$ cat config.mk
export PLATFORM = ihp-sg13g2
export DESIGN_NAME = vga_text_writer
export DESIGN_NICKNAME = d
export VERILOG_FILES = /design/src/rtl/vga_text_pkg.sv /design/src/rtl/vga_text_cursor.sv /design/src/rtl/vga_text_writer.sv
export SDC_FILE = /design/constraint.sdc
export NUM_CORES = 1
export LEC_CHECK = 0
export BUFFER_PORTS_ARGS = -buffer_cell sg13g2_buf_2
export CAP_MARGIN = 25
export CORE_MARGIN = 17
export CORE_UTILIZATION = 54
export CTS_BUF_LIST = sg13g2_buf_4
export DETAILED_ROUTE_END_ITERATION = 10
export PLACE_DENSITY = 0.74
export SYNTH_ARGS = -nofsm -noshare
export SYNTH_HDL_FRONTEND = slang
export SYNTH_SLANG_ARGS = --single-unit
$ cat constraint.sdc
create_clock -name pclk -period 4 [get_ports pclk]
set_input_delay 0.8 -clock pclk [delete_from_list [all_inputs] [get_ports pclk]]
set_output_delay 0.8 -clock pclk [all_outputs]
set_load 0.005 [all_outputs]
$ cat src/rtl/vga_text_pkg.sv
`default_nettype none
// +----------------------------------------------------------------------+
// | vga_text_pkg : constants and FSM encoding for the VGA text writer    |
// | Build macro VGA_TEXT_CLEAR_ON_RESET_EN adds the CLR_ALL state.       |
// | Revision : 1.0                                                       |
// +----------------------------------------------------------------------+
package vga_text_pkg;

    localparam int COLS_DEF = 80;
    localparam int ROWS_DEF = 30;

    localparam logic [7:0] ASC_BS    = 8'h08;
    localparam logic [7:0] ASC_LF    = 8'h0A;
    localparam logic [7:0] ASC_CR    = 8'h0D;
    localparam logic [7:0] ASC_SPACE = 8'h20;

`ifdef VGA_TEXT_CLEAR_ON_RESET_EN
    typedef enum logic [2:0] {
        ST_IDLE      = 3'd0,
        ST_PUT       = 3'd1,
        ST_SCROLL_RD = 3'd2,
        ST_SCROLL_WR = 3'd3,
        ST_CLR_LINE  = 3'd4,
        ST_CLR_ALL   = 3'd5
    } state_t;
`else
    typedef enum logic [2:0] {
        ST_IDLE      = 3'd0,
        ST_PUT       = 3'd1,
        ST_SCROLL_RD = 3'd2,
        ST_SCROLL_WR = 3'd3,
        ST_CLR_LINE  = 3'd4
    } state_t;
`endif

    // Cursor action carried from byte acceptance to the end of the PUT cycle.
    typedef enum logic [1:0] {
        OP_NONE = 2'd0,
        OP_INC  = 2'd1,
        OP_LF   = 2'd2,
        OP_CR   = 2'd3
    } op_t;

    function automatic logic is_printable(input logic [7:0] c);
        return (c >= 8'h20) && (c <= 8'h7E);
    endfunction

endpackage
`default_nettype wire

$ cat src/rtl/vga_text_cursor.sv
`default_nettype none
// +----------------------------------------------------------------------+
// | vga_text_cursor : row/col/linear-address cursor with scroll request  |
// | Revision : 1.0                                                       |
// +----------------------------------------------------------------------+
module vga_text_cursor #(
    parameter int COLS   = 80,
    parameter int ROWS   = 30,
    parameter int ADDR_W = 12
) (
    input  logic              pclk,
    input  logic              rst,
    input  logic              i_inc,
    input  logic              i_dec,
    input  logic              i_cr,
    input  logic              i_lf,
    input  logic              i_home,
    output logic [4:0]        o_row,
    output logic [6:0]        o_col,
    output logic [ADDR_W-1:0] o_addr,
    output logic [ADDR_W-1:0] o_dec_addr,
    output logic              o_scroll_req
);

    localparam logic [4:0]        c_LAST_ROW      = 5'(ROWS - 1);
    localparam logic [6:0]        c_LAST_COL      = 7'(COLS - 1);
    localparam logic [ADDR_W-1:0] c_LAST_ROW_ADDR = ADDR_W'((ROWS - 1) * COLS);
    localparam logic [ADDR_W-1:0] c_COLS_A        = ADDR_W'(COLS);

    logic [4:0]        r_row;
    logic [6:0]        r_col;
    logic [ADDR_W-1:0] r_addr;

    logic              w_last_col;
    logic              w_last_row;
    logic [ADDR_W-1:0] w_line_start;

    assign w_last_col   = (r_col == c_LAST_COL);
    assign w_last_row   = (r_row == c_LAST_ROW);
    assign w_line_start = r_addr - ADDR_W'(r_col);

    assign o_row        = r_row;
    assign o_col        = r_col;
    assign o_addr       = r_addr;
    assign o_dec_addr   = r_addr - ADDR_W'(1);
    assign o_scroll_req = w_last_row && (i_lf || (i_inc && w_last_col));

    // The linear address tracks row*COLS+col by increments only.
    always_ff @(posedge pclk or negedge rst) begin
        if (!rst) begin
            r_row  <= '0;
            r_col  <= '0;
            r_addr <= '0;
        end else if (i_home) begin
            r_row  <= '0;
            r_col  <= '0;
            r_addr <= '0;
        end else if (i_inc) begin
            if (!w_last_col) begin
                r_col  <= r_col + 7'd1;
                r_addr <= r_addr + ADDR_W'(1);
            end else begin
                r_col <= '0;
                if (!w_last_row) begin
                    r_row  <= r_row + 5'd1;
                    r_addr <= r_addr + ADDR_W'(1);
                end else begin
                    r_addr <= c_LAST_ROW_ADDR;
                end
            end
        end else if (i_dec) begin
            if (r_col != 7'd0) begin
                r_col  <= r_col - 7'd1;
                r_addr <= r_addr - ADDR_W'(1);
            end else if (r_row != 5'd0) begin
                r_row  <= r_row - 5'd1;
                r_col  <= c_LAST_COL;
                r_addr <= r_addr - ADDR_W'(1);
            end
        end else if (i_cr) begin
            r_col  <= '0;
            r_addr <= w_line_start;
        end else if (i_lf) begin
            r_col <= '0;
            if (!w_last_row) begin
                r_row  <= r_row + 5'd1;
                r_addr <= w_line_start + c_COLS_A;
            end else begin
                r_addr <= c_LAST_ROW_ADDR;
            end
        end
    end

endmodule
`default_nettype wire

$ cat src/rtl/vga_text_writer.sv
`default_nettype none
// +----------------------------------------------------------------------+
// | vga_text_writer : byte stream to text RAM with wrap, CR/LF, BS, scroll|
// | Build macro VGA_TEXT_CLEAR_ON_RESET_EN: blank the RAM after reset.   |
// | Revision : 1.0                                                       |
// +----------------------------------------------------------------------+
module vga_text_writer
    import vga_text_pkg::*;
#(
    parameter int COLS   = COLS_DEF,
    parameter int ROWS   = ROWS_DEF,
    parameter int ADDR_W = 12
) (
    input  logic              pclk,
    input  logic              rst,
    input  logic              in_valid,
    input  logic [7:0]        in_char,
    output logic              in_ready,
    output logic              mem_we,
    output logic [ADDR_W-1:0] mem_addr,
    output logic [7:0]        mem_wdata,
    input  logic [7:0]        mem_rdata,
    output logic [4:0]        cur_row,
    output logic [6:0]        cur_col,
    output logic              busy
);

    localparam logic [ADDR_W-1:0] c_COPY_LAST = ADDR_W'(COLS * (ROWS - 1) - 1);
    localparam logic [ADDR_W-1:0] c_LAST_ADDR = ADDR_W'(COLS * ROWS - 1);
    localparam logic [ADDR_W-1:0] c_COLS_A    = ADDR_W'(COLS);

    state_t            r_state;
    op_t               r_op;
    logic              r_ready;
    logic              r_we;
    logic              r_busy;
    logic [ADDR_W-1:0] r_addr;
    logic [ADDR_W-1:0] r_idx;
    logic [7:0]        r_wdata;

    logic [ADDR_W-1:0] w_cur_addr;
    logic [ADDR_W-1:0] w_dec_addr;
    logic              w_scroll_req;
    logic              w_accept;
    logic              w_inc;
    logic              w_dec;
    logic              w_cr;
    logic              w_lf;
    logic              w_home;
    logic              w_bs_ok;

    assign w_accept = (r_state == ST_IDLE) && r_ready && in_valid;
    assign w_inc    = (r_state == ST_PUT) && (r_op == OP_INC);
    assign w_lf     = (r_state == ST_PUT) && (r_op == OP_LF);
    assign w_cr     = (r_state == ST_PUT) && (r_op == OP_CR);
    // Backspace moves the cursor first so the blanking write lands on the new cell.
    assign w_dec    = w_accept && (in_char == ASC_BS);
    assign w_bs_ok  = (cur_row != 5'd0) || (cur_col != 7'd0);

`ifdef VGA_TEXT_CLEAR_ON_RESET_EN
    logic r_cleared;
    assign w_home = (r_state == ST_CLR_ALL);
`else
    assign w_home = 1'b0;
`endif

    vga_text_cursor #(
        .COLS   (COLS),
        .ROWS   (ROWS),
        .ADDR_W (ADDR_W)
    ) u_cursor (
        .pclk         (pclk),
        .rst          (rst),
        .i_inc        (w_inc),
        .i_dec        (w_dec),
        .i_cr         (w_cr),
        .i_lf         (w_lf),
        .i_home       (w_home),
        .o_row        (cur_row),
        .o_col        (cur_col),
        .o_addr       (w_cur_addr),
        .o_dec_addr   (w_dec_addr),
        .o_scroll_req (w_scroll_req)
    );

    assign in_ready  = r_ready;
    assign mem_we    = r_we;
    assign mem_addr  = r_addr;
    assign busy      = r_busy;
    // RAM read data arrives during SCROLL_WR and is written straight back.
    assign mem_wdata = (r_state == ST_SCROLL_WR) ? mem_rdata : r_wdata;

    always_ff @(posedge pclk or negedge rst) begin
        if (!rst) begin
            r_state <= ST_IDLE;
            r_op    <= OP_NONE;
            r_ready <= 1'b0;
            r_we    <= 1'b0;
            r_busy  <= 1'b0;
            r_addr  <= '0;
            r_idx   <= '0;
            r_wdata <= '0;
`ifdef VGA_TEXT_CLEAR_ON_RESET_EN
            r_cleared <= 1'b0;
`endif
        end else begin
            case (r_state)
                ST_IDLE: begin
`ifdef VGA_TEXT_CLEAR_ON_RESET_EN
                    if (!r_cleared) begin
                        r_state <= ST_CLR_ALL;
                        r_we    <= 1'b1;
                        r_addr  <= '0;
                        r_wdata <= ASC_SPACE;
                        r_busy  <= 1'b1;
                    end else
`endif
                    if (w_accept) begin
                        r_ready <= 1'b0;
                        r_state <= ST_PUT;
                        r_op    <= OP_NONE;
                        if (is_printable(in_char)) begin
                            r_we    <= 1'b1;
                            r_addr  <= w_cur_addr;
                            r_wdata <= in_char;
                            r_op    <= OP_INC;
                        end else if (in_char == ASC_LF) begin
                            r_op <= OP_LF;
                        end else if (in_char == ASC_CR) begin
                            r_op <= OP_CR;
                        end else if ((in_char == ASC_BS) && w_bs_ok) begin
                            r_we    <= 1'b1;
                            r_addr  <= w_dec_addr;
                            r_wdata <= ASC_SPACE;
                        end
                    end else begin
                        r_ready <= 1'b1;
                    end
                end
                ST_PUT: begin
                    r_we <= 1'b0;
                    if (w_scroll_req) begin
                        r_state <= ST_SCROLL_RD;
                        r_busy  <= 1'b1;
                        r_idx   <= '0;
                        r_addr  <= c_COLS_A;
                    end else begin
                        r_state <= ST_IDLE;
                        r_ready <= 1'b1;
                    end
                end
                ST_SCROLL_RD: begin
                    r_state <= ST_SCROLL_WR;
                    r_we    <= 1'b1;
                    r_addr  <= r_idx;
                end
                ST_SCROLL_WR: begin
                    if (r_idx == c_COPY_LAST) begin
                        r_state <= ST_CLR_LINE;
                        r_addr  <= r_idx + ADDR_W'(1);
                        r_wdata <= ASC_SPACE;
                    end else begin
                        r_state <= ST_SCROLL_RD;
                        r_we    <= 1'b0;
                        r_idx   <= r_idx + ADDR_W'(1);
                        r_addr  <= r_idx + c_COLS_A + ADDR_W'(1);
                    end
                end
                ST_CLR_LINE: begin
                    if (r_addr == c_LAST_ADDR) begin
                        r_state <= ST_IDLE;
                        r_we    <= 1'b0;
                        r_busy  <= 1'b0;
                        r_ready <= 1'b1;
                    end else begin
                        r_addr <= r_addr + ADDR_W'(1);
                    end
                end
`ifdef VGA_TEXT_CLEAR_ON_RESET_EN
                ST_CLR_ALL: begin
                    if (r_addr == c_LAST_ADDR) begin
                        r_state   <= ST_IDLE;
                        r_we      <= 1'b0;
                        r_busy    <= 1'b0;
                        r_ready   <= 1'b1;
                        r_cleared <= 1'b1;
                    end else begin
                        r_addr <= r_addr + ADDR_W'(1);
                    end
                end
`endif
                default: begin
                    r_state <= ST_IDLE;
                    r_we    <= 1'b0;
                end
            endcase
        end
    end

endmodule
`default_nettype wire

==> impl_results.html, run 1 <==
<table>
<tr><th>Metric</th><th>Value</th></tr>
<tr><th colspan="2">STA</th></tr>
<tr><td>Slew of the pin with the lowest slew margin</td><td>0.489 ns</td></tr>
<tr><td>Max-slew violations</td><td>0</td></tr>
<tr><td>Number of failing setup endpoints in the final timing report</td><td>0</td></tr>
<tr><td>Post-route minimum period</td><td>2.61 ns</td></tr>
<tr><td>Worst Skew</td><td>0.00789 ns</td></tr>
<tr><td>Post-route setup TNS</td><td>0 ns</td></tr>
<tr><td>Period Utilization, post-route</td><td>65.4%</td></tr>
<tr><td>Worst rel slew slack</td><td>80.5%</td></tr>
<tr><td>Maximum clock frequency</td><td>382 MHz</td></tr>
<tr><td>Pins over their fanout limit</td><td>1</td></tr>
<tr><td>Setup repair after global routing missed its margin</td><td>false</td></tr>
<tr><td>Final-report hold violation count</td><td>0</td></tr>
<tr><th colspan="2">Clocking</th></tr>
<tr><td>Post-CTS Setup Inserts</td><td>0</td></tr>
<tr><td>Clock latency on the worst-skew pair</td><td>0.28 ns</td></tr>
<tr><td>Clk buf depth</td><td>2</td></tr>
<tr><td>Clock root buffer</td><td>buf_4</td></tr>
<tr><td>Clock transition at the registers of the reported paths</td><td>0.04 ns</td></tr>
<tr><td>CTS tree</td><td>done</td></tr>
<tr><td>CTS hold repair buffers</td><td>0</td></tr>
<tr><td>Gates resized, CTS repair</td><td>0</td></tr>
<tr><td>Number of CTS-inserted buffers</td><td>17</td></tr>
<tr><td>H-tree depth</td><td>4</td></tr>
<tr><td>Clock tree sinks</td><td>63</td></tr>
<tr><th colspan="2">Synth</th></tr>
<tr><td>Post-Syn Nets</td><td>808</td></tr>
<tr><td>Yosys top cell by area</td><td>dfrbpq_1</td></tr>
<tr><td>Warnings, synthesis</td><td>1</td></tr>
<tr><td>Most common flop cell mapped by yosys</td><td>dfrbpq_1</td></tr>
<tr><td>Mapped cell area</td><td>0.0100 mm2</td></tr>
<tr><td>Post-synth cell types</td><td>39</td></tr>
<tr><td>Instance count of the mapped netlist</td><td>789</td></tr>
<tr><td>Sequential element share of the synthesized area</td><td>30.8%</td></tr>
<tr><td>Portion of synthesized cell area occupied by the leading cell type</td><td>30.8%</td></tr>
<tr><td>Register bit total from synthesis</td><td>63</td></tr>
<tr><td>Syn_area_per_cell</td><td>12.7 um2</td></tr>
<tr><td>Synth top area cells</td><td>dfrbpq_1 31%, o21ai_1 10%, nor2_1 5.6%, nand2_1 4.9%, a21oi_1 4.8%</td></tr>
<tr><td>Library cell with the highest instance count after synthesis</td><td>o21ai_1</td></tr>
<tr><td>Leading post-synthesis cells by instance count</td><td>116 x o21ai_1, 77 x nor2_1, 67 x nand2_1</td></tr>
<tr><th colspan="2">Route</th></tr>
<tr><td>Number of DRC violations after detailed-routing iteration 0</td><td>470</td></tr>
<tr><td>Final antenna-violating net count</td><td>0</td></tr>
<tr><td>Number of detailed-route iterations in the first pass</td><td>5</td></tr>
<tr><td>Drt wl/cell</td><td>26.4 um</td></tr>
<tr><td>Drt drc</td><td>0</td></tr>
<tr><td>Wirelength, routed</td><td>22500 um</td></tr>
<tr><td>Vias/cell</td><td>7.16</td></tr>
<tr><td>Via count</td><td>6090</td></tr>
<tr><th colspan="2">Power</th></tr>
<tr><td>Combinational share of power</td><td>45.2%</td></tr>
<tr><td>Pwr dens</td><td>268 mW/mm2</td></tr>
<tr><td>Switching power summed over all nets</td><td>1.07 mW</td></tr>
<tr><td>Sequential power share</td><td>43.9%</td></tr>
<tr><td>Internal Dissipation</td><td>1.77 mW</td></tr>
<tr><td>Fraction of power spent switching nets</td><td>37.7%</td></tr>
<tr><td>Clk pwr share</td><td>10.9%</td></tr>
<tr><td>Post-layout power</td><td>2.85 mW</td></tr>
<tr><td>Leakage dissipation</td><td>497 nW</td></tr>
<tr><td>Max IR drop VDD</td><td>4.90 mV</td></tr>
<tr><th colspan="2">Outcome</th></tr>
<tr><td>Status</td><td>complete, but fails checks</td></tr>
<tr><td>Violated checks</td><td>max-fanout violations</td></tr>
<tr><th colspan="2">Global routing</th></tr>
<tr><td>Routing usage on Metal2</td><td>28.2%</td></tr>
<tr><td>Overall track demand over capacity in global routing</td><td>10.6%</td></tr>
<tr><td>First-pass GRT wire length</td><td>36100 um</td></tr>
<tr><td>Metal3 GRT Util</td><td>15.6%</td></tr>
<tr><td>Remaining global-route overflow</td><td>0</td></tr>
<tr><td>Global-route layer with the greatest usage</td><td>Metal2</td></tr>
<tr><td>Vias in the first global route</td><td>5501</td></tr>
<tr><td>Metal4 capacity usage during global routing</td><td>0.220%</td></tr>
<tr><td>Maximum number of pins on one net before global-route repair</td><td>17</td></tr>
<tr><td>Initial antenna violation count</td><td>0</td></tr>
<tr><th colspan="2">Hold path</th></tr>
<tr><td>End of the worst hold path</td><td>r_wdata[0]$_DFFE_PN0P_</td></tr>
<tr><td>Worst hold path startpoint</td><td>r_wdata[0]$_DFFE_PN0P_</td></tr>
<tr><td>Worst min-delay path category</td><td>reg -&gt; reg</td></tr>
<tr><td>Number of cells on the worst hold path</td><td>2</td></tr>
<tr><th colspan="2">Placement</th></tr>
<tr><td>Routability congestion estimate from global placement</td><td>0.519</td></tr>
<tr><td>Count of buffers inserted at the top-level ports</td><td>53</td></tr>
<tr><td>Final HPWL DP</td><td>17600 um</td></tr>
<tr><th colspan="2">Worst setup path</th></tr>
<tr><td>Worst Reg-to-Reg Cells</td><td>9</td></tr>
<tr><td>Crit Path Max Fanout</td><td>8</td></tr>
<tr><td>Kind of launch point of the worst setup path</td><td>input port</td></tr>
<tr><td>Required time at the worst-slack endpoint</td><td>4.16 ns</td></tr>
<tr><td>RR Endpoint</td><td>u_cursor.o_addr[11]$_DFFE_PN0P_</td></tr>
<tr><td>Reg-to-reg slack, setup</td><td>1.65 ns</td></tr>
<tr><td>Type of destination of the critical path</td><td>flop</td></tr>
<tr><td>Data arrival time of the critical path</td><td>2.77 ns</td></tr>
<tr><td>Worst R2R Start</td><td>r_state[2]$_DFFE_PN0P_</td></tr>
<tr><td>Start-to-end type of the worst setup path</td><td>in -&gt; reg</td></tr>
<tr><th colspan="2">Finish</th></tr>
<tr><td>Syn-to-layout area delta</td><td>5.84%</td></tr>
<tr><td>Antenna diode instance count</td><td>0</td></tr>
<tr><td>Fraction of layout instances using a drive strength above 1</td><td>10.2%</td></tr>
<tr><td>Share of the core filled with cells</td><td>59.1%</td></tr>
<tr><td>Number of nets in the layout</td><td>870</td></tr>
<tr><th colspan="2">Floorplanning</th></tr>
<tr><td>Die width</td><td>170 um</td></tr>
<tr><td>Core Area</td><td>0.0180 mm2</td></tr>
<tr><td>Number of ports placed on the die boundary</td><td>54</td></tr>
<tr><td>Starting Density</td><td>55.8%</td></tr>
<tr><td>Row count</td><td>35</td></tr>
<tr><td>TAP cells</td><td>0</td></tr>
<tr><td>Overall die height</td><td>170 um</td></tr>
<tr><td>Die area</td><td>0.0290 mm2</td></tr>
<tr><th colspan="2">Flow run</th></tr>
<tr><td>Reported max-cap violation count</td><td>0</td></tr>
</table>
cell usage in the layout, fill, tap and decap left out, drive strengths merged, types with 34 or more instances in the layout:
| cell | count |
|---|---|
| inv | 34 |
| a21oi | 54 |
| nor2 | 80 |
| buf | 131 |
| nand2 | 67 |
| o21ai | 116 |
| dfrbpq | 63 |
| nor3 | 35 |
| nand3 | 36 |
routing by layer:
metal / vias up / wire length, um / part of all wire (%)
Metal1: 2944 / - / -
Metal2: 2832 / 11300 / 50
Metal3: 300 / 9490 / 42
Metal4: 14 / 1560 / 6.9
Metal5: - / 82 / 0.37
state kept, by name, summed over array words and instances (netlist names):
register,flops
mem_we,1
busy,1
u_cursor.o_addr,12
r_wdata,7
u_cursor.o_col,7
u_cursor.o_row,5
r_op,2
r_state,3
r_idx,12
in_ready,1
mem_addr,12
area by class of cell:
class,count,area (um2)
clock buffer,17,247
clock inverter,1,5.44
fill,1038,7360
inverter,33,185
multi-input combinational,622,6170
sequential,63,3090
timing repair buffer,114,924
cells by family (layout without fill, tap and decap cells):
logic type	after synthesis	count (layout)	share of synthesized area, %
DFF	63	63	30.8
buffers and inverters	104	165	7.73
and+or+nand+nor	347	347	31.2
AOI/OAI and AO/OA	229	229	23.0
muxes	13	13	2.55
xor gates and xnor gates	33	33	4.78
critical path, stage by stage:
cell and delay (ns):
buf_2 0.07, nor2_1 0.18, and4_1 0.22, nand2_1 0.21, buf_1 0.21, o21ai_1 0.39, buf_1 0.26, nand3_1 0.16
nor4_1 0.17, nand3b_1 0.10
how the worst max path moves through the flow:
stage	from	to	slack [ns]	cells after the start
global route	in_char[6]	u_cursor.o_addr[11]$_DFFE_PN0P_	1.24	11
finish	in_char[6]	u_cursor.o_addr[11]$_DFFE_PN0P_	1.39	10
detailed placement	in_char[6]	u_cursor.o_addr[11]$_DFFE_PN0P_	1.19	10
CTS	r_state[1]$_DFFE_PN0P_	mem_wdata[5]	1.48	6
floorplan	in_char[6]	u_cursor.o_addr[9]$_DFFE_PN0P_	1.91	10
global placement	in_char[6]	u_cursor.o_addr[11]$_DFFE_PN0P_	1.25	10
metrics by stage:
stage | worst slack, ns | instance area (um2) | hold slack [ns] | std cells
2_1_floorplan | 1.91 | 10000 | 0.281 | 789
3_3_place_gp | 1.25 | 10400 | 0.294 | 832
3_5_place_dp | 1.19 | 10400 | 0.300 | 832
4_1_cts | 1.48 | 10600 | 0.312 | 850
5_1_grt | 1.24 | 10600 | 0.332 | 850
6_report | 1.39 | 10600 | 0.310 | 850
power groups by stage:
| stage | logic (mW) | clock network (mW) | registers, mW |
|---|---|---|---|
| 2_1_floorplan | 0.990 | 0 | 1.18 |
| 3_3_place_gp | 1.22 | 0 | 1.25 |
| 3_5_place_dp | 1.26 | 0 | 1.26 |
| 4_1_cts | 1.27 | 0.319 | 1.25 |
| 5_1_grt | 1.42 | 0.347 | 1.27 |
| 6_report | 1.29 | 0.312 | 1.25 |
Power figures use the tool's default switching activity.
==> run 2, diff against run 1 <==
--- a/config.mk
+++ b/config.mk
@@ -11,7 +11,7 @@
 export CORE_UTILIZATION = 54
 export CTS_BUF_LIST = sg13g2_buf_4
 export DETAILED_ROUTE_END_ITERATION = 10
-export PLACE_DENSITY = 0.74
+export PLACE_DENSITY = 0.77
 export SYNTH_ARGS = -nofsm -noshare
 export SYNTH_HDL_FRONTEND = slang
 export SYNTH_SLANG_ARGS = --single-unit
==> constraint.sdc (replaced) <==
create_clock -name pclk -period 2.4 [get_ports pclk]
set_input_delay 0.48 -clock pclk [delete_from_list [all_inputs] [get_ports pclk]]
set_output_delay 0.48 -clock pclk [all_outputs]
set_load 0.005 [all_outputs]
==> run 2 against run 1 <==
The flow still finishes with violations (max-fanout violations). Wire length is 2.0% lower. Clock power is 69% higher. Design area is 0.62% higher. Sequential power is 66% higher. Clock skew is 0.0024 ns lower. Via count is 1.2% lower. First-iteration DRC count is 21% higher.
==> impl_results.html, run 2 (synthesized netlist as in run 1, its figures left out) <==
<table>
<tr><th>Metric</th><th>Value</th></tr>
<tr><th colspan="2">Worst setup path</th></tr>
<tr><td>Required time at the worst-slack endpoint</td><td>1.92 ns (-2.24 ns)</td></tr>
<tr><td>Reg-to-reg slack, setup</td><td>0.30 ns (-1.35 ns)</td></tr>
<tr><td>Type of destination of the critical path</td><td>output pin</td></tr>
<tr><td>Worst R2R Start</td><td>r_state[1]$_DFFE_PN0P_</td></tr>
<tr><td>Crit Path Max Fanout</td><td>8 (unchanged)</td></tr>
<tr><td>Worst Reg-to-Reg Cells</td><td>10 (+1)</td></tr>
<tr><td>Data arrival time of the critical path</td><td>1.63 ns (-1.14 ns)</td></tr>
<tr><td>Start-to-end type of the worst setup path</td><td>reg -&gt; out</td></tr>
<tr><td>Critical Path Sink</td><td>mem_wdata[2]</td></tr>
<tr><td>Kind of launch point of the worst setup path</td><td>flop</td></tr>
<tr><td>Timing startpoint of the critical path</td><td>r_state[1]$_DFFE_PN0P_</td></tr>
<tr><td>RR Endpoint</td><td>u_cursor.o_addr[9]$_DFFE_PN0P_</td></tr>
<tr><th colspan="2">Outcome</th></tr>
<tr><td>Status</td><td>complete, but fails checks</td></tr>
<tr><td>Violated checks</td><td>max-fanout violations</td></tr>
<tr><th colspan="2">STA</th></tr>
<tr><td>Worst Slack Setup Final</td><td>0.287 ns (-1.10 ns)</td></tr>
<tr><td>Worst rel slew slack</td><td>81.4% (+0.92 points)</td></tr>
<tr><td>Worst Skew</td><td>0.00545 ns (-0.00244 ns)</td></tr>
<tr><td>Pins over their fanout limit</td><td>1 (unchanged)</td></tr>
<tr><td>Slew of the pin with the lowest slew margin</td><td>0.466 ns (-0.0231 ns)</td></tr>
<tr><td>Post-route setup TNS</td><td>0 ns (unchanged)</td></tr>
<tr><td>Maximum clock frequency</td><td>473 MHz</td></tr>
<tr><td>Period Utilization, post-route</td><td>88.0%</td></tr>
<tr><td>Final-report hold violation count</td><td>0 (unchanged)</td></tr>
<tr><td>Number of failing setup endpoints in the final timing report</td><td>0 (unchanged)</td></tr>
<tr><td>Hold slack</td><td>0.305 ns (-0.00468 ns)</td></tr>
<tr><td>Setup repair after global routing missed its margin</td><td>false</td></tr>
<tr><td>Post-route minimum period</td><td>2.11 ns</td></tr>
<tr><td>Max-slew violations</td><td>0 (unchanged)</td></tr>
<tr><th colspan="2">Finish</th></tr>
<tr><td>Antenna diode instance count</td><td>0 (unchanged)</td></tr>
<tr><td>Final instance area</td><td>0.0107 mm2 (+0.62%)</td></tr>
<tr><td>Commonest non-fill, non-tap cells in the layout</td><td>116 x o21ai_1, 76 x nor2_1, 67 x nand2_1, 67 x buf_1, 63 x dfrbpq_1</td></tr>
<tr><td>Syn-to-layout area delta</td><td>6.50%</td></tr>
<tr><td>Most common cell after layout, fill and taps aside</td><td>o21ai_1</td></tr>
<tr><td>Fraction of layout instances using a drive strength above 1</td><td>10.5% (+0.25 points)</td></tr>
<tr><td>Fillers</td><td>1012 (-2.5%)</td></tr>
<tr><td>Number of nets in the layout</td><td>878 (+0.92%)</td></tr>
<tr><th colspan="2">Placement</th></tr>
<tr><td>Routability congestion estimate from global placement</td><td>0.555 (+6.9%)</td></tr>
<tr><td>Setup slack at placement</td><td>0.288 ns (-0.901 ns)</td></tr>
<tr><td>Final HPWL DP</td><td>17500 um (-1.0%)</td></tr>
<tr><td>Cell area after placement</td><td>0.0104 mm2 (+0.60%)</td></tr>
<tr><td>Count of buffers inserted at the top-level ports</td><td>53 (unchanged)</td></tr>
<tr><th colspan="2">Floorplanning</th></tr>
<tr><td>Starting Density</td><td>55.8% (unchanged)</td></tr>
<tr><td>Overall die height</td><td>170 um (unchanged)</td></tr>
<tr><td>Die width</td><td>170 um (unchanged)</td></tr>
<tr><td>Die area</td><td>0.0290 mm2 (unchanged)</td></tr>
<tr><td>Number of ports placed on the die boundary</td><td>54 (unchanged)</td></tr>
<tr><td>TAP cells</td><td>0 (unchanged)</td></tr>
<tr><td>Core Area</td><td>0.0180 mm2 (unchanged)</td></tr>
<tr><td>Row count</td><td>35 (unchanged)</td></tr>
<tr><th colspan="2">Route</th></tr>
<tr><td>Number of detailed-route iterations in the first pass</td><td>5 (unchanged)</td></tr>
<tr><td>Final antenna-violating net count</td><td>0 (unchanged)</td></tr>
<tr><td>Drt drc</td><td>0 (unchanged)</td></tr>
<tr><td>Via count</td><td>6015 (-1.2%)</td></tr>
<tr><td>Drt wl/cell</td><td>25.6 um (-2.9%)</td></tr>
<tr><td>Vias/cell</td><td>7.01 (-2.2%)</td></tr>
<tr><td>Wirelength, routed</td><td>22000 um (-2.0%)</td></tr>
<tr><td>Number of DRC violations after detailed-routing iteration 0</td><td>571 (+21%)</td></tr>
<tr><th colspan="2">Clocking</th></tr>
<tr><td>H-tree depth</td><td>4 (unchanged)</td></tr>
<tr><td>Clock root buffer</td><td>buf_4</td></tr>
<tr><td>Number of CTS-inserted buffers</td><td>17 (unchanged)</td></tr>
<tr><td>Clock transition at the registers of the reported paths</td><td>0.04 ns (about the same)</td></tr>
<tr><td>Clk buf depth</td><td>2 (unchanged)</td></tr>
<tr><td>Post-CTS Setup Inserts</td><td>0 (unchanged)</td></tr>
<tr><td>CTS hold repair buffers</td><td>0 (unchanged)</td></tr>
<tr><td>CTS tree</td><td>done</td></tr>
<tr><td>Clock tree sinks</td><td>63 (unchanged)</td></tr>
<tr><td>Clock latency on the worst-skew pair</td><td>0.28 ns (about the same)</td></tr>
<tr><th colspan="2">Power</th></tr>
<tr><td>Internal Dissipation</td><td>2.97 mW (+67%)</td></tr>
<tr><td>Clk pwr share</td><td>11.1% (+0.2 points)</td></tr>
<tr><td>Fraction of power spent switching nets</td><td>37.6% (-0.15 points)</td></tr>
<tr><td>Sequential power share</td><td>43.8% (about the same)</td></tr>
<tr><td>Combinational share of power</td><td>45.1% (about the same)</td></tr>
<tr><td>Pwr dens</td><td>445 mW/mm2 (+66%)</td></tr>
<tr><td>Leakage dissipation</td><td>499 nW (+0.55%)</td></tr>
<tr><td>Post-layout power</td><td>4.75 mW (+67%)</td></tr>
<tr><td>Switching power summed over all nets</td><td>1.78 mW (+66%)</td></tr>
<tr><td>Max IR drop VDD</td><td>5.27 mV (+7.5%)</td></tr>
<tr><th colspan="2">Global routing</th></tr>
<tr><td>Maximum number of pins on one net before global-route repair</td><td>17 (unchanged)</td></tr>
<tr><td>Overall track demand over capacity in global routing</td><td>10.4% (-0.26 points)</td></tr>
<tr><td>Remaining global-route overflow</td><td>0 (unchanged)</td></tr>
<tr><td>Vias in the first global route</td><td>5744 (+4.4%)</td></tr>
<tr><td>Initial antenna violation count</td><td>0 (unchanged)</td></tr>
<tr><td>First-pass GRT wire length</td><td>35800 um (-0.84%)</td></tr>
<tr><th colspan="2">Flow run</th></tr>
<tr><td>Reported max-cap violation count</td><td>0 (unchanged)</td></tr>
<tr><th colspan="2">Hold path</th></tr>
<tr><td>Worst min-delay path category</td><td>reg -&gt; reg</td></tr>
</table>
-- run 2: changes by cell type in the layout (fill, tap and decap cells not counted), sizes merged --
| cell | change |
|---|---|
| buf | +8 |
-- run 2: worst min-delay path by stage --
stage,from,to,slack [ns],depth (start not counted)
floorplan,r_wdata[5]$_DFFE_PN0P_,r_wdata[5]$_DFFE_PN0P_,0.28,2
global placement,busy$_DFFE_PN0P_,busy$_DFFE_PN0P_,0.29,2
detailed placement,r_wdata[1]$_DFFE_PN0P_,r_wdata[1]$_DFFE_PN0P_,0.30,2
CTS,r_wdata[1]$_DFFE_PN0P_,r_wdata[1]$_DFFE_PN0P_,0.31,2
global route,u_cursor.o_row[4]$_DFFE_PN0P_,u_cursor.o_row[4]$_DFFE_PN0P_,0.33,1
finish,busy$_DFFE_PN0P_,busy$_DFFE_PN0P_,0.31,2
-- run 2: timing repair --
action	4_1_cts	5_1_grt
setup endpoints to repair	0	4
hold endpoints to repair	0	0
resized for setup	0	1
-- run 2: cell type report --
cell class / count / area [um2] / area share [%]
Inverter: 33 / 185 / 1.73
Sequential cell: 63 / 3090 / 28.9
Timing Repair Buffer: 122 / 985 / 9.23
Multi-Input combinational cell: 622 / 6170 / 57.8
Clock inverter: 1 / 5.44 / 0.0510
Clock buffer: 17 / 247 / 2.31
-- run 2: critical path, stage by stage (launching register included) --
cell and delay (ns):
dfrbpq_1 0.28, inv_1 0.16, nor2_2 0.19, and2_1 0.27, buf_1 0.20, nand2_1 0.09
o21ai_1 0.06, buf_2 0.11
-- run 2: metal layers --
layer / routed length (um) / global-route usage [%] / vias to the layer above
Metal2: 10800 / 26.1 / 2747
Metal5: 12 / 0 / -
Metal4: 1530 / 0.753 / 4
Metal3: 9670 / 15.9 / 296
Metal1: - / - / 2968
-- run 2: power groups by stage --
stage | Combinational (mW) | Sequential (mW) | Clock (mW)
after floorplan | 1.65 | 1.97 | 0
after global placement | 2.04 | 2.08 | 0
after detailed placement | 2.11 | 2.10 | 0
after CTS | 2.12 | 2.08 | 0.541
after global routing | 2.36 | 2.12 | 0.582
final | 2.14 | 2.08 | 0.527
-- run 2: per-stage QoR --
step,cells,util [%]
after floorplan,789,-
after global placement,840,58.0
after detailed placement,840,58.0
after CTS,858,59.4
after global routing,858,59.4
final,858,59.4
==> run 3, diff against run 2 <==
==> constraint.sdc (replaced) <==
create_clock -name pclk -period 2.4 [get_ports pclk]
set_input_delay 0.36 -clock pclk [delete_from_list [all_inputs] [get_ports pclk]]
set_output_delay 0.36 -clock pclk [all_outputs]
set_load 0.005 [all_outputs]
==> run 3 against run 2 <==
The run still ends with max-fanout violations unresolved. Clock-buffer cell count unchanged. Critical path depth decreased by 1. Global-route usage increased by 0.16 points. Sequential power about the same. Non-clock buffer count unchanged. Combinational power about the same. Register-to-register slack improved by 0.05 ns. Clock skew increased by 0.00058 ns. First-iteration DRC count decreased by 17%.
==> impl_results.html, run 3 (synthesized netlist as in run 1, its figures left out) <==
<table>
<tr><th>Metric</th><th>Value</th></tr>
<tr><th colspan="2">Clocking</th></tr>
<tr><td>CTS hold repair buffers</td><td>0 (unchanged)</td></tr>
<tr><td>Gates resized, CTS repair</td><td>0 (unchanged)</td></tr>
<tr><td>Clock root buffer</td><td>buf_4</td></tr>
<tr><td>Number of CTS-inserted buffers</td><td>17 (unchanged)</td></tr>
<tr><td>Clock latency on the worst-skew pair</td><td>0.27 ns (about the same)</td></tr>
<tr><td>Post-CTS Setup Inserts</td><td>0 (unchanged)</td></tr>
<tr><td>Clock transition at the registers of the reported paths</td><td>0.04 ns (about the same)</td></tr>
<tr><td>H-tree depth</td><td>4 (unchanged)</td></tr>
<tr><td>Clk buf depth</td><td>2 (unchanged)</td></tr>
<tr><td>CTS tree</td><td>done</td></tr>
<tr><td>Clock tree sinks</td><td>63 (unchanged)</td></tr>
<tr><th colspan="2">Finish</th></tr>
<tr><td>Share of the core filled with cells</td><td>59.4% (about the same)</td></tr>
<tr><td>Antenna diode instance count</td><td>0 (unchanged)</td></tr>
<tr><td>Number of nets in the layout</td><td>878 (unchanged)</td></tr>
<tr><td>Commonest non-fill, non-tap cells in the layout</td><td>116 x o21ai_1, 77 x nor2_1, 69 x buf_1</td></tr>
<tr><td>Fillers</td><td>1010 (-0.20%)</td></tr>
<tr><td>Fraction of layout instances using a drive strength above 1</td><td>10.1% (-0.35 points)</td></tr>
<tr><td>Syn-to-layout area delta</td><td>6.42% (about the same)</td></tr>
<tr><td>Most common cell after layout, fill and taps aside</td><td>o21ai_1</td></tr>
<tr><td>Non-filler instance count after layout</td><td>858 (unchanged)</td></tr>
<tr><th colspan="2">Placement</th></tr>
<tr><td>Number of cells after detailed placement</td><td>840 (unchanged)</td></tr>
<tr><td>Final HPWL DP</td><td>17700 um (+1.3%)</td></tr>
<tr><td>Routability congestion estimate from global placement</td><td>0.524 (-5.5%)</td></tr>
<tr><td>Count of buffers inserted at the top-level ports</td><td>53 (unchanged)</td></tr>
<tr><td>Setup slack at placement</td><td>0.385 ns (+0.0979 ns)</td></tr>
<tr><th colspan="2">STA</th></tr>
<tr><td>Hold slack</td><td>0.286 ns (-0.0192 ns)</td></tr>
<tr><td>Setup repair after global routing missed its margin</td><td>false</td></tr>
<tr><td>Slew of the pin with the lowest slew margin</td><td>0.476 ns (+0.0109 ns)</td></tr>
<tr><td>Worst rel slew slack</td><td>81.0% (-0.44 points)</td></tr>
<tr><td>Final-report hold violation count</td><td>0 (unchanged)</td></tr>
<tr><td>Period Utilization, post-route</td><td>88.2% (+0.12 points)</td></tr>
<tr><td>Post-route setup TNS</td><td>0 ns (unchanged)</td></tr>
<tr><td>Post-route minimum period</td><td>2.12 ns (+0.00296 ns)</td></tr>
<tr><td>Worst Skew</td><td>0.00603 ns (+0.000580 ns)</td></tr>
<tr><td>Worst Slack Setup Final</td><td>0.284 ns (-0.00296 ns)</td></tr>
<tr><td>Maximum clock frequency</td><td>473 MHz (-0.14%)</td></tr>
<tr><td>Max-slew violations</td><td>0 (unchanged)</td></tr>
<tr><td>Pins over their fanout limit</td><td>1 (unchanged)</td></tr>
<tr><td>Number of failing setup endpoints in the final timing report</td><td>0 (unchanged)</td></tr>
<tr><th colspan="2">Power</th></tr>
<tr><td>Combinational share of power</td><td>45.0% (about the same)</td></tr>
<tr><td>Max IR drop VDD</td><td>5.13 mV (-2.6%)</td></tr>
<tr><td>Clk pwr share</td><td>11.0% (about the same)</td></tr>
<tr><td>Leakage dissipation</td><td>501 nW (+0.35%)</td></tr>
<tr><td>Sequential power share</td><td>44.0% (+0.2 points)</td></tr>
<tr><td>Pwr dens</td><td>446 mW/mm2 (+0.13%)</td></tr>
<tr><td>Switching power summed over all nets</td><td>1.79 mW (+0.19%)</td></tr>
<tr><td>Fraction of power spent switching nets</td><td>37.6% (+0.050 points)</td></tr>
<tr><td>Internal Dissipation</td><td>2.97 mW (about the same)</td></tr>
<tr><th colspan="2">Worst setup path</th></tr>
<tr><td>Crit Path Max Fanout</td><td>8 (unchanged)</td></tr>
<tr><td>Start-to-end type of the worst setup path</td><td>reg -&gt; out</td></tr>
<tr><td>Type of destination of the critical path</td><td>output pin</td></tr>
<tr><td>Family with the most delay on the worst path</td><td>simple AND/OR/NAND/NOR gates</td></tr>
<tr><td>Critical path's slowest cell</td><td>nor2_1</td></tr>
<tr><td>Data arrival time of the critical path</td><td>1.76 ns (+0.13 ns)</td></tr>
<tr><td>Buffer and inverter count on the worst path</td><td>3 (unchanged)</td></tr>
<tr><td>Delay of the slowest cell on the worst path</td><td>0.33 ns (+0.05 ns)</td></tr>
<tr><td>Kind of launch point of the worst setup path</td><td>flop</td></tr>
<tr><td>Required time at the worst-slack endpoint</td><td>2.04 ns (+0.12 ns)</td></tr>
<tr><td>Worst-path cell chain</td><td>inv_1 &gt; nor2_1 &gt; and2_1 &gt; buf_1 &gt; mux2_1 &gt; buf_2</td></tr>
<tr><th colspan="2">Floorplanning</th></tr>
<tr><td>Row count</td><td>35 (unchanged)</td></tr>
<tr><td>Overall die height</td><td>170 um (unchanged)</td></tr>
<tr><td>Core Area</td><td>0.0180 mm2 (unchanged)</td></tr>
<tr><td>Die area</td><td>0.0290 mm2 (unchanged)</td></tr>
<tr><td>TAP cells</td><td>0 (unchanged)</td></tr>
<tr><td>Number of ports placed on the die boundary</td><td>54 (unchanged)</td></tr>
<tr><td>Die width</td><td>170 um (unchanged)</td></tr>
<tr><td>Starting Density</td><td>55.8% (unchanged)</td></tr>
<tr><th colspan="2">Route</th></tr>
<tr><td>Via count</td><td>6092 (+1.3%)</td></tr>
<tr><td>Drt wl/cell</td><td>26.3 um (+2.4%)</td></tr>
<tr><td>Drt drc</td><td>0 (unchanged)</td></tr>
<tr><td>Final antenna-violating net count</td><td>0 (unchanged)</td></tr>
<tr><td>Number of detailed-route iterations in the first pass</td><td>5 (unchanged)</td></tr>
<tr><td>Wirelength, routed</td><td>22500 um (+2.4%)</td></tr>
<tr><td>Vias/cell</td><td>7.10 (+1.3%)</td></tr>
<tr><td>Number of DRC violations after detailed-routing iteration 0</td><td>472 (-17%)</td></tr>
<tr><th colspan="2">Global routing</th></tr>
<tr><td>Vias in the first global route</td><td>5685 (-1.0%)</td></tr>
<tr><td>First-pass GRT wire length</td><td>36200 um (+1.2%)</td></tr>
<tr><td>Initial antenna violation count</td><td>0 (unchanged)</td></tr>
<tr><td>Overall track demand over capacity in global routing</td><td>10.5% (+0.16 points)</td></tr>
<tr><td>Maximum number of pins on one net before global-route repair</td><td>17 (unchanged)</td></tr>
<tr><td>Remaining global-route overflow</td><td>0 (unchanged)</td></tr>
<tr><th colspan="2">Flow run</th></tr>
<tr><td>Reported max-cap violation count</td><td>0 (unchanged)</td></tr>
<tr><th colspan="2">Hold path</th></tr>
<tr><td>Worst min-delay path category</td><td>in -&gt; reg</td></tr>
<tr><th colspan="2">Outcome</th></tr>
<tr><td>Violated checks</td><td>max-fanout violations</td></tr>
<tr><td>Status</td><td>complete, but fails checks</td></tr>
</table>
==> run 3: per-layer routing <==
layer   wire [um]  share of wire (%)  GRT usage (%)
Metal5         12              0.053              0
Metal4       1470                6.5         0.0314
Metal3       9820                 44           15.9
Metal2      11200                 50           27.5
==> run 3: path summary, 6_finish.rpt <==
path	startpoint	end	slack, ns	depth (start not counted)
max in group asynchronous	rst	busy$_DFFE_PN0P_	1.46	3
setup / recovery	r_state[1]$_DFFE_PN0P_	mem_wdata[5]	0.28	6
hold reg to reg	r_wdata[6]$_DFFE_PN0P_	r_wdata[6]$_DFFE_PN0P_	0.31	2
hold / removal	in_char[0]	r_wdata[0]$_DFFE_PN0P_	0.29	3
setup reg to reg	u_cursor.o_col[2]$_DFFE_PN0P_	u_cursor.o_col[2]$_DFFE_PN0P_	0.35	8
min in group asynchronous	rst	u_cursor.o_col[3]$_DFFE_PN0P_	0.34	1
==> run 3: tightest hold or removal path: cells and delay by family <==
family / cells / cell delay (ns)
compound gates: 1 / 0.04
buf+inv: 1 / 0.08
simple gates: 1 / 0.04
==> run 3: power by group through the flow <==
stage                     clock [mW]  sequential [mW]  combinational, mW
final                          0.525             2.09               2.14
after CTS                      0.534             2.09               2.11
after global routing           0.577             2.12               2.35
after floorplan                    0             1.97               1.65
after detailed placement           0             2.10               2.10
after global placement             0             2.09               2.04
==> run 3: area by class of cell <==
cell class	count	area (um2)	share of cell area [%]
timing repair buffer	122	982	9.20
sequential	63	3090	28.9
multi-input combinational	622	6170	57.8
clock buffer	17	247	2.31
inverter	33	185	1.73
clock inverter	1	5.44	0.0510
==> run 3: through the flow <==
stage               total power [mW]  cell area (um2)
floorplan                       3.62            10000
global placement                4.12            10400
detailed placement              4.20            10400
CTS                             4.73            10700
global route                    5.05            10700
finish                          4.75            10700
